$ cat src/rtl/cayde_pkg.sv
// Shared types and defaults for the cayde core front end.
package cayde_pkg;

    localparam logic [31:0] CAYDE_RESET_PC    = 32'h0000_0000;
    localparam int          CAYDE_FETCH_DEPTH = 4;

    typedef struct packed {
        logic [31:0] pc;
        logic [31:0] instr;
    } fetch_entry_t;

endpackage

$ cat src/rtl/cayde_fetch_if.sv
// Fetch unit bus bundle: instruction memory port, redirect input and decoder handshake.
interface cayde_fetch_if;

    logic        imem_req;
    logic [31:0] imem_addr;
    logic        imem_gnt;
    logic        imem_rvalid;
    logic [31:0] imem_rdata;
    logic        redirect_valid;
    logic [31:0] redirect_pc;
    logic        instr_valid;
    logic        instr_ready;
    logic [31:0] instr_out;
    logic [31:0] instr_pc;

    modport master (
        output imem_req, imem_addr, instr_valid, instr_out, instr_pc,
        input  imem_gnt, imem_rvalid, imem_rdata, redirect_valid, redirect_pc, instr_ready
    );

    modport slave (
        input  imem_req, imem_addr, instr_valid, instr_out, instr_pc,
        output imem_gnt, imem_rvalid, imem_rdata, redirect_valid, redirect_pc, instr_ready
    );

endinterface

$ cat src/rtl/cayde_fetch_fifo.sv
// Prefetch FIFO of {pc, instr} entries; flush wins over push and pop in the same cycle.
module cayde_fetch_fifo
    import cayde_pkg::*;
#(
    parameter int DEPTH = CAYDE_FETCH_DEPTH
) (
    input  logic                         clk,
    input  logic                         rst_n,
    input  logic                         push,
    input  fetch_entry_t                 push_data,
    input  logic                         pop,
    input  logic                         flush,
    output fetch_entry_t                 head,
    output logic [$clog2(DEPTH+1)-1:0]   count,
    output logic                         empty
);

    localparam int AW = $clog2(DEPTH);
    localparam int CW = $clog2(DEPTH + 1);

    fetch_entry_t  mem_q [DEPTH];
    logic [AW-1:0] wr_ptr_q, wr_ptr_d;
    logic [AW-1:0] rd_ptr_q, rd_ptr_d;
    logic [CW-1:0] count_q, count_d;
    logic          do_push_s, do_pop_s;

    // Pointer/count next state; a push into a full FIFO is accepted only if a pop frees the slot.
    always_comb begin
        do_pop_s  = pop && (count_q != '0);
        do_push_s = push && ((count_q != CW'(DEPTH)) || do_pop_s);
        if (flush) begin
            wr_ptr_d = '0;
            rd_ptr_d = '0;
            count_d  = '0;
        end else begin
            if (do_push_s) begin
                wr_ptr_d = wr_ptr_q + AW'(1);
            end else begin
                wr_ptr_d = wr_ptr_q;
            end
            if (do_pop_s) begin
                rd_ptr_d = rd_ptr_q + AW'(1);
            end else begin
                rd_ptr_d = rd_ptr_q;
            end
            count_d = count_q + CW'(do_push_s) - CW'(do_pop_s);
        end
    end

    // Pointer and occupancy registers.
    always_ff @(posedge clk or negedge rst_n) begin
        if (!rst_n) begin
            wr_ptr_q <= '0;
            rd_ptr_q <= '0;
            count_q  <= '0;
        end else begin
            wr_ptr_q <= wr_ptr_d;
            rd_ptr_q <= rd_ptr_d;
            count_q  <= count_d;
        end
    end

    // Entry storage; cleared on reset so the decoder sees zero outputs.
    always_ff @(posedge clk or negedge rst_n) begin
        if (!rst_n) begin
            for (int i = 0; i < DEPTH; i++) begin
                mem_q[i] <= '0;
            end
        end else if (do_push_s && !flush) begin
            mem_q[wr_ptr_q] <= push_data;
        end
    end

    assign head  = mem_q[rd_ptr_q];
    assign count = count_q;
    assign empty = (count_q == '0);

endmodule

$ cat src/rtl/cayde_fetch.sv
// Instruction fetch unit: credit-limited word fetch, prefetch buffering and redirect flushing.
module cayde_fetch
    import cayde_pkg::*;
#(
    parameter logic [31:0] RESET_PC = CAYDE_RESET_PC,
    parameter int          DEPTH    = CAYDE_FETCH_DEPTH
) (
    input  logic            clk,
    input  logic            rst_n,
    cayde_fetch_if.master   bus
);

    localparam int            CW      = $clog2(DEPTH + 1);
    localparam logic [CW:0]   DEPTH_C = (CW + 1)'(DEPTH);

    logic          run_q, run_d;
    logic [31:0]   fetch_pc_q, fetch_pc_d;
    logic [31:0]   resp_pc_q, resp_pc_d;
    logic [CW-1:0] outstanding_q, outstanding_d;
    logic [CW-1:0] discard_q, discard_d;

    logic [CW-1:0] fifo_count_s;
    logic          fifo_empty_s;
    logic [CW:0]   credit_used_s;
    logic [31:0]   redirect_pc_s;
    logic          req_s, gnt_s, rsp_s, push_s, pop_s;
    fetch_entry_t  push_entry_s, head_s;

    // Request credit and response classification; a response with nothing outstanding is ignored.
    always_comb begin
        redirect_pc_s      = bus.redirect_pc & 32'hFFFF_FFFC;
        credit_used_s      = {1'b0, outstanding_q} + {1'b0, fifo_count_s};
        req_s              = run_q && !bus.redirect_valid && (credit_used_s < DEPTH_C);
        gnt_s              = req_s && bus.imem_gnt;
        rsp_s              = bus.imem_rvalid && (outstanding_q != '0);
        push_s             = rsp_s && (discard_q == '0) && !bus.redirect_valid;
        pop_s              = !fifo_empty_s && bus.instr_ready;
        push_entry_s.pc    = resp_pc_q;
        push_entry_s.instr = bus.imem_rdata;
    end

    // Next-state for PCs and counters; a redirect re-arms discard with every response still owed.
    always_comb begin
        run_d         = 1'b1;
        outstanding_d = outstanding_q + CW'(gnt_s) - CW'(rsp_s);
        if (bus.redirect_valid) begin
            fetch_pc_d = redirect_pc_s;
            resp_pc_d  = redirect_pc_s;
            discard_d  = outstanding_q - CW'(rsp_s);
        end else begin
            if (gnt_s) begin
                fetch_pc_d = fetch_pc_q + 32'd4;
            end else begin
                fetch_pc_d = fetch_pc_q;
            end
            if (push_s) begin
                resp_pc_d = resp_pc_q + 32'd4;
            end else begin
                resp_pc_d = resp_pc_q;
            end
            if (rsp_s && (discard_q != '0)) begin
                discard_d = discard_q - CW'(1);
            end else begin
                discard_d = discard_q;
            end
        end
    end

    // Fetch state registers.
    always_ff @(posedge clk or negedge rst_n) begin
        if (!rst_n) begin
            run_q         <= 1'b0;
            fetch_pc_q    <= RESET_PC;
            resp_pc_q     <= RESET_PC;
            outstanding_q <= '0;
            discard_q     <= '0;
        end else begin
            run_q         <= run_d;
            fetch_pc_q    <= fetch_pc_d;
            resp_pc_q     <= resp_pc_d;
            outstanding_q <= outstanding_d;
            discard_q     <= discard_d;
        end
    end

    cayde_fetch_fifo #(
        .DEPTH (DEPTH)
    ) u_fifo (
        .clk       (clk),
        .rst_n     (rst_n),
        .push      (push_s),
        .push_data (push_entry_s),
        .pop       (pop_s),
        .flush     (bus.redirect_valid),
        .head      (head_s),
        .count     (fifo_count_s),
        .empty     (fifo_empty_s)
    );

    assign bus.imem_req    = req_s;
    assign bus.imem_addr   = fetch_pc_q;
    assign bus.instr_valid = !fifo_empty_s;
    assign bus.instr_out   = head_s.instr;
    assign bus.instr_pc    = head_s.pc;

endmodule

$ cat src/flat_wrapper.sv
// flat-port wrapper written by rule: the top's interface ports become plain ports
module cayde_fetch_flat import cayde_pkg::*;
#(
    parameter logic [31:0] RESET_PC = CAYDE_RESET_PC,
    parameter int          DEPTH    = CAYDE_FETCH_DEPTH
)
  (clk, rst_n, bus_imem_req, bus_imem_addr, bus_instr_valid, bus_instr_out, bus_instr_pc, bus_imem_gnt, bus_imem_rvalid, bus_imem_rdata, bus_redirect_valid, bus_redirect_pc, bus_instr_ready);
  cayde_fetch_if bus_i ();
  input  logic clk;
  input  logic rst_n;
  output wire logic [$bits(bus_i.imem_req)-1:0] bus_imem_req;
  output wire logic [$bits(bus_i.imem_addr)-1:0] bus_imem_addr;
  output wire logic [$bits(bus_i.instr_valid)-1:0] bus_instr_valid;
  output wire logic [$bits(bus_i.instr_out)-1:0] bus_instr_out;
  output wire logic [$bits(bus_i.instr_pc)-1:0] bus_instr_pc;
  input wire logic [$bits(bus_i.imem_gnt)-1:0] bus_imem_gnt;
  input wire logic [$bits(bus_i.imem_rvalid)-1:0] bus_imem_rvalid;
  input wire logic [$bits(bus_i.imem_rdata)-1:0] bus_imem_rdata;
  input wire logic [$bits(bus_i.redirect_valid)-1:0] bus_redirect_valid;
  input wire logic [$bits(bus_i.redirect_pc)-1:0] bus_redirect_pc;
  input wire logic [$bits(bus_i.instr_ready)-1:0] bus_instr_ready;
  assign bus_imem_req = bus_i.imem_req;
  assign bus_imem_addr = bus_i.imem_addr;
  assign bus_instr_valid = bus_i.instr_valid;
  assign bus_instr_out = bus_i.instr_out;
  assign bus_instr_pc = bus_i.instr_pc;
  assign bus_i.imem_gnt = bus_imem_gnt;
  assign bus_i.imem_rvalid = bus_imem_rvalid;
  assign bus_i.imem_rdata = bus_imem_rdata;
  assign bus_i.redirect_valid = bus_redirect_valid;
  assign bus_i.redirect_pc = bus_redirect_pc;
  assign bus_i.instr_ready = bus_instr_ready;
  cayde_fetch #(.RESET_PC(RESET_PC), .DEPTH(DEPTH)) u_core (.clk(clk), .rst_n(rst_n), .bus(bus_i));
endmodule
$ cat config.mk
export PLATFORM = asap7
export DESIGN_NAME = cayde_fetch_flat
export DESIGN_NICKNAME = d
export VERILOG_FILES = /design/src/rtl/cayde_pkg.sv /design/src/rtl/cayde_fetch_if.sv /design/src/rtl/cayde_fetch_fifo.sv /design/src/rtl/cayde_fetch.sv /design/src/flat_wrapper.sv
export SDC_FILE = /design/constraint.sdc
export NUM_CORES = 1
export LEC_CHECK = 0
export BUFFER_PORTS_ARGS = -buffer_cell BUFx2_ASAP7_75t_R
export CELL_PAD_IN_SITES_DETAIL_PLACEMENT = 0
export CELL_PAD_IN_SITES_GLOBAL_PLACEMENT = 1
export CORE_AREA = 1.5 1.5 26.3 26.5
export CORNER = TC
export CTS_CLUSTER_DIAMETER = 25
export DETAILED_ROUTE_END_ITERATION = 6
export DIE_AREA = 0 0 27.8 28
export PLACE_DENSITY = 0.83
export SLEW_MARGIN = 10
export SYNTH_ARGS = -nofsm -noshare
export SYNTH_HDL_FRONTEND = slang
export SYNTH_HIERARCHICAL = 1
export SYNTH_MINIMUM_KEEP_SIZE = 0
export SYNTH_SLANG_ARGS = --single-unit
$ cat constraint.sdc
# times in ps, capacitances in fF
create_clock -name clk -period 400 [get_ports clk]
set_input_delay 60 -clock clk [delete_from_list [all_inputs] [get_ports clk]]
set_output_delay 60 -clock clk [all_outputs]
set_load 2 [all_outputs]
# Yosys cells after proc, flatten, opt, wreduce, memory -nomap -nowiden
# Index checks and enable logic that the tools add are counted.
[classes] muxes=17 n_bitwise=2 add_sub_neg=11 eq_ne=1 reduce_logical=25 n_lt_le_gt_ge=4
[op_table] cell="$bwmux W256" count=1
[op_table] cell="$mux W64" count=3
[op_table] cell="$bmux W64 S2" count=1
[op_table] cell="$demux W64 S2" count=1
[op_table] cell="$mux W32" count=4
[op_table] cell="$add A32 B3 Y32 const B" count=2
[op_table] cell="$logic_and A1 B1 Y1" count=12
[op_table] cell="$reduce_bool A2 Y1" count=5
[op_table] cell="$mux W3" count=3
[op_table] cell="$reduce_bool A3 Y1" count=3
[op_table] cell="$sub A3 B1 Y3" count=3
[op_table] cell="$mux W2" count=4
[op_table] cell="$add A3 B1 Y3" count=2
[op_table] cell="$ge A3 B3 Y1 const B" count=2
[op_table] cell="$logic_not A3 Y1" count=2
[op_table] cell="$not A2 Y3" count=2
[op_table] cell="$add A2 B1 Y2 const B" count=2
[op_table] cell="$add A3 B3 Y4" count=1
[op_table] cell="$lt A4 B3 Y1 const B" count=1
[op_table] cell="$lt A3 B1 Y1 const B" count=1
[op_table] cell="$ne A3 B3 Y1 const B" count=1
[op_table] cell="$sub A3 B1 Y3 const B" count=1
[op_table] cell="$logic_not A1 Y1" count=2
[op_table] cell="$logic_or A1 B1 Y1" count=1
[word_totals] elab_cells=76 ff_bits=334 input_bits=70

# Depth between registers and ports, before layout
[logic_depth] ltp_word=9 ltp_mapped=10

# Modules after synthesis
# The synthesis kept the hierarchy.
[modules_own_cells] mod="cayde_fetch_fifo" seq_area_each_um2=99.698 instances=1 area_per_inst_um2=205.913 cells_per_inst=1521
[modules_own_cells] mod="cayde_fetch" seq_area_each_um2=25.398 instances=1 area_per_inst_um2=60.594 cells_per_inst=457

# Worst setup path before layout
# Ideal clock, no wire load.
[synth_path] kind="reg-to-reg" startpoint="register u_core.outstanding_q[1]" endpoint="register u_core.u_fifo.count_q[2] (netlist: u_core/u_fifo/count[2])" required_ps=381.3 slack_ps=-14.3 arrival_time_ps=395.6 path_buffers=1 path_stages_with_launch=11 setup_ps=18.7 cell_sequence="DFFASRHQNx1 -> AND3x1 -> OR3x1 -> BUFx2 -> NOR2x1 -> INVx1 -> OA211x2 -> FAx1 -> XNOR2x2 -> XNOR2x2 -> AND2x2"
[synth_via] elab_chain_len=8
[synth_rtl] element="from (decl)" line="cayde_fetch.sv:19" source="logic [CW-1:0] outstanding_q, outstanding_d;"
[synth_rtl] element="from (signal assigned)" line="cayde_fetch.sv:81" source="outstanding_q <= outstanding_d;"
[synth_rtl] element="$reduce_bool A3 Y1" line="cayde_fetch.sv:35" source="rsp_s = bus.imem_rvalid && (outstanding_q != '0);"
[synth_rtl] element="$logic_and A1 B1 Y1" line="cayde_fetch.sv:35"
[synth_rtl] element="$logic_and A1 B1 Y1 (2 in series)" line="cayde_fetch.sv:36" source="push_s = rsp_s && (discard_q == '0) && !bus.redirect_valid;"
[synth_rtl] element="named net u_core.push_s" line="cayde_fetch.sv:26" source="logic req_s, gnt_s, rsp_s, push_s, pop_s;"
[synth_rtl] element="$logic_and A1 B1 Y1" line="cayde_fetch_fifo.sv:30" source="do_push_s = push && ((count_q != CW'(DEPTH)) || do_pop_s);"
[synth_rtl] element="$add A3 B1 Y3" line="cayde_fetch_fifo.sv:46" source="count_d = count_q + CW'(do_push_s) - CW'(do_pop_s);"
[synth_rtl] element="$sub A3 B1 Y3" line="cayde_fetch_fifo.sv:46"
[synth_rtl] element="$mux W3" line="cayde_fetch_fifo.sv:31" source="if (flush) begin"
[synth_rtl] element="named net u_core.u_fifo.count_d[2]" line="cayde_fetch_fifo.sv:24" source="logic [CW-1:0] count_q, count_d;"
[synth_rtl] element="to (signal assigned)" line="cayde_fetch_fifo.sv:59" source="count_q <= count_d;"
[synth_rtl] element="to (decl)" line="cayde_fetch_fifo.sv:24"
# The timed path passes the listed nets, and every way through them passes these cells.
# A chain may end at the register's enable or synchronous reset.

# Worst setup path after layout
[layout_path] startpoint="register u_core.u_fifo.rd_ptr_q[0]" endpoint="output bus_instr_pc[16]"
[layout_via] elab_chain_len=4
[layout_rtl] element="from (decl)" line="cayde_fetch_fifo.sv:23" source="logic [AW-1:0] rd_ptr_q, rd_ptr_d;"
[layout_rtl] element="from (signal assigned)" line="cayde_fetch_fifo.sv:58" source="rd_ptr_q <= rd_ptr_d;"
[layout_rtl] element="$not A2 Y3 (implied by the code)" line="cayde_fetch_fifo.sv:74" source="assign head = mem_q[rd_ptr_q];"
[layout_rtl] element="$bmux W64 S2" line="cayde_fetch_fifo.sv:74"
[layout_rtl] element="$mux W64 (implied by the code) (2 in series)" line="cayde_fetch_fifo.sv:74"
[layout_rtl] element="to (decl)" line="flat_wrapper.sv:15" source="output wire logic [$bits(bus_i.instr_pc)-1:0] bus_instr_pc;"
# No other way between the ends. The select of a mux whose other input is x is not followed.

==> metrics.txt <==
row cnt=92; M4 Wirelength=808 um; Synth Register Bits=330; Final Max Tran Viols=0; Final Wtd Congestion=0.559; total CTS buffers=20; average cell area after synthesis=0.135 sq um; Nets=2522; die area=778 sq um; largest area contributor in the netlist=DFFASRHQNx1; Fin Clk Skew=10.4 ps; DR vias=20000; CTS root buf=BUFx8; synth cell count leaders=INVx1 (341), DFFASRHQNx1 (330), AO21x1 (243), OR3x1 (162), AND3x1 (143); vias in the first global route=18000; fin cells=2648; total power draw=2.48 mW; RSZ-0062 raised after global routing=yes; Final min period=399 ps; top-area cell type share of the netlist area=46.9%; ys async rst share=100%; Worst-path clk slew=22 ps; post-synth cell types=37; Setup crit start kind=flop; global-route wire length before repair=9780 um; fmax=2510 MHz; P per Cell Area=8100 nW/um^2; final hold violations=0; Clock Tree Buf Depth=3; dpl cells=2566; # setup viols final=0; core area=616 sq um; Max VDD drop=3.17 mV; Routed Antenna Nets=0; critical path data arrival time=339 ps; Max-slew headroom=0.569%; drt first pass iters=4; Total GRT Usage=9.54%; Crit Path Category=reg2out; max-cap viol count=0; Clock Sinks=330; detailed-routing wirelength on M2=2480 um; Multi-input gate area=113 sq um; M3 routed WL=3250 um; worst slew pin tran=318 ps; die height=28 um; Syn-to-layout area delta=15.1%; status=finished, final reports clean; clock latency on the worst-skew pair=93 ps; CP Capture Type=output port; antenna diode count=0; drc violations=0; Port Buffer Count=163; H-tree Lvls=1; overall routed net length=6670 um; FF+latch area=125 sq um; register area share after synthesis=46.9%; crit path max fanout=6; Syn Inst Count=1978; I/O pins=168; most frequent cell after synthesis=INVx1; wire length per cell=2.52 um; DP Wirelength=3930 um; Primary FF master, synth=DFFASRHQNx1; Placed Area=290 sq um; die width=27.8 um; drt initial violations=535; initial core utilization=43.3%; largest net degree at the start of global routing=121; largest cells by area after synthesis=DFFASRHQNx1 (47%), AO21x1 (8.0%), INVx1 (5.6%); fin crit share=99.6%; via/cell ratio=7.54; total grt overflow=0; Ys Warns=34; Cell Area, Synth=267 sq um; Fillers=3151; share of cells above drive strength 1=28.0%; Finished Cell Area=307 sq um; Static Leak=248 nW; TritonCTS clock tree=done; Worst EP required=340 ps; Hold WC Path Type=in2reg
[kinds of logic (layout without fill, tap and decap cells)]
group / after synthesis / in the layout / synth area share, %
adder cells (fa/ha/maj): 3 / 3 / 0.202
buffers and inverters: 489 / 637 / 11.1
AND/OR/NAND/NOR: 552 / 552 / 18.5
XOR/XNOR: 35 / 35 / 2.11
other: 3 / 341 / 0.0492
flip-flops: 330 / 330 / 46.9
AO/OA/AOI/OAI: 566 / 566 / 21.1
[report_power, final]
| group | total (mW) | switching (mW) | internal (mW) |
|---|---|---|---|
| registers | 0.919 | 0.0728 | 0.846 |
| logic | 0.814 | 0.422 | 0.391 |
| clock network | 0.752 | 0.358 | 0.394 |
[placed cells by master, fill, tap and decap left out, drive strengths merged, types with 6 or more instances in the layout]
cell       count
OR2           13
TIELO         10
AND3         143
OR5            8
NOR2          82
OR4           22
XNOR2         34
OR3          162
AO21         313
OA21         139
AND2          32
AO32          12
OA211         73
TIEHI        331
AO221          6
NAND2         78
OAI21         19
BUF          288
INV          348
DFFASRHQN    330
AND4           8
[registers in the layout, indices dropped and copies added (netlist names)]
| signal | count |
|---|---|
| u_core/u_fifo/mem_q | 256 |
| u_core/bus.imem_addr | 30 |
| u_core/resp_pc_q | 30 |
| u_core/discard_q | 3 |
| u_core/outstanding_q | 3 |
| u_core/u_fifo/count | 3 |
| u_core/u_fifo/rd_ptr_q | 2 |
| u_core/u_fifo/wr_ptr_q | 2 |
| u_core/run_q | 1 |
[critical path: stages (launching register included)]
cell	delay [ps]
DFFASRHQNx1	72
BUFx6f	29
BUFx3	20
BUFx6f	19
BUFx3	18
NAND2x1	7
OA211x2	35
AO21x1	23
BUFx3	22
[through the flow]
step           util, %  setup slack, ps  TNS, ps  hold slack, ps
2_1_floorplan        -             3.71        0            38.8
3_3_place_gp      47.1             33.3        0            69.3
3_5_place_dp      47.1             29.6        0            69.7
4_1_cts           48.7            -3.36    -26.7           0.908
5_1_grt           49.8            -11.7     -265          0.0717
6_report          49.8             1.42        0            3.71
[repair_timing]
item	in CTS	in global routing
pin swaps	0	8
setup endpoints to repair	44	62
hold endpoints to repair	44	2
gates cloned	0	18
gates resized for setup	15	77
hold buffers	12	2
setup buffers	0	14
[worst paths after layout]
path	endpoint	slack [ps]	depth (start not counted)	from
max	bus_instr_pc[16]	1	8	u_core/u_fifo/rd_ptr_q[0]
min	u_core/bus.imem_addr[19]	4	3	bus_redirect_pc[19]
max reg2reg	u_core/u_fifo/mem_q[89]	9	8	u_core/u_fifo/count[2]
max in group asynchronous	u_core/bus.imem_addr[2]	201	4	rst_n
min in group asynchronous	u_core/u_fifo/mem_q[134]	4	3	rst_n
min reg2reg	u_core/discard_q[2]	69	2	u_core/discard_q[2]
[cell type report]
class                      count  share of cell area (%)
multi-input combinational   1156                    36.8
tie                          341                    4.86
inverter                     342                    4.91
clock inverter                 7                   0.276
tap                          184                    1.75
clock buffer                  29                    2.42
sequential                   330                    40.8
timing repair buffer         259                    8.15
[routing by layer]
metal | global-route usage (%) | share of wire, %
M2 | 23.2 | 37
M3 | 19.5 | 49
M4 | 2.64 | 12
M5 | 1.28 | 1.9
M6 | 0 | 0
M7 | 0 | 0
No activity file was read; power rests on OpenSTA's default activity.
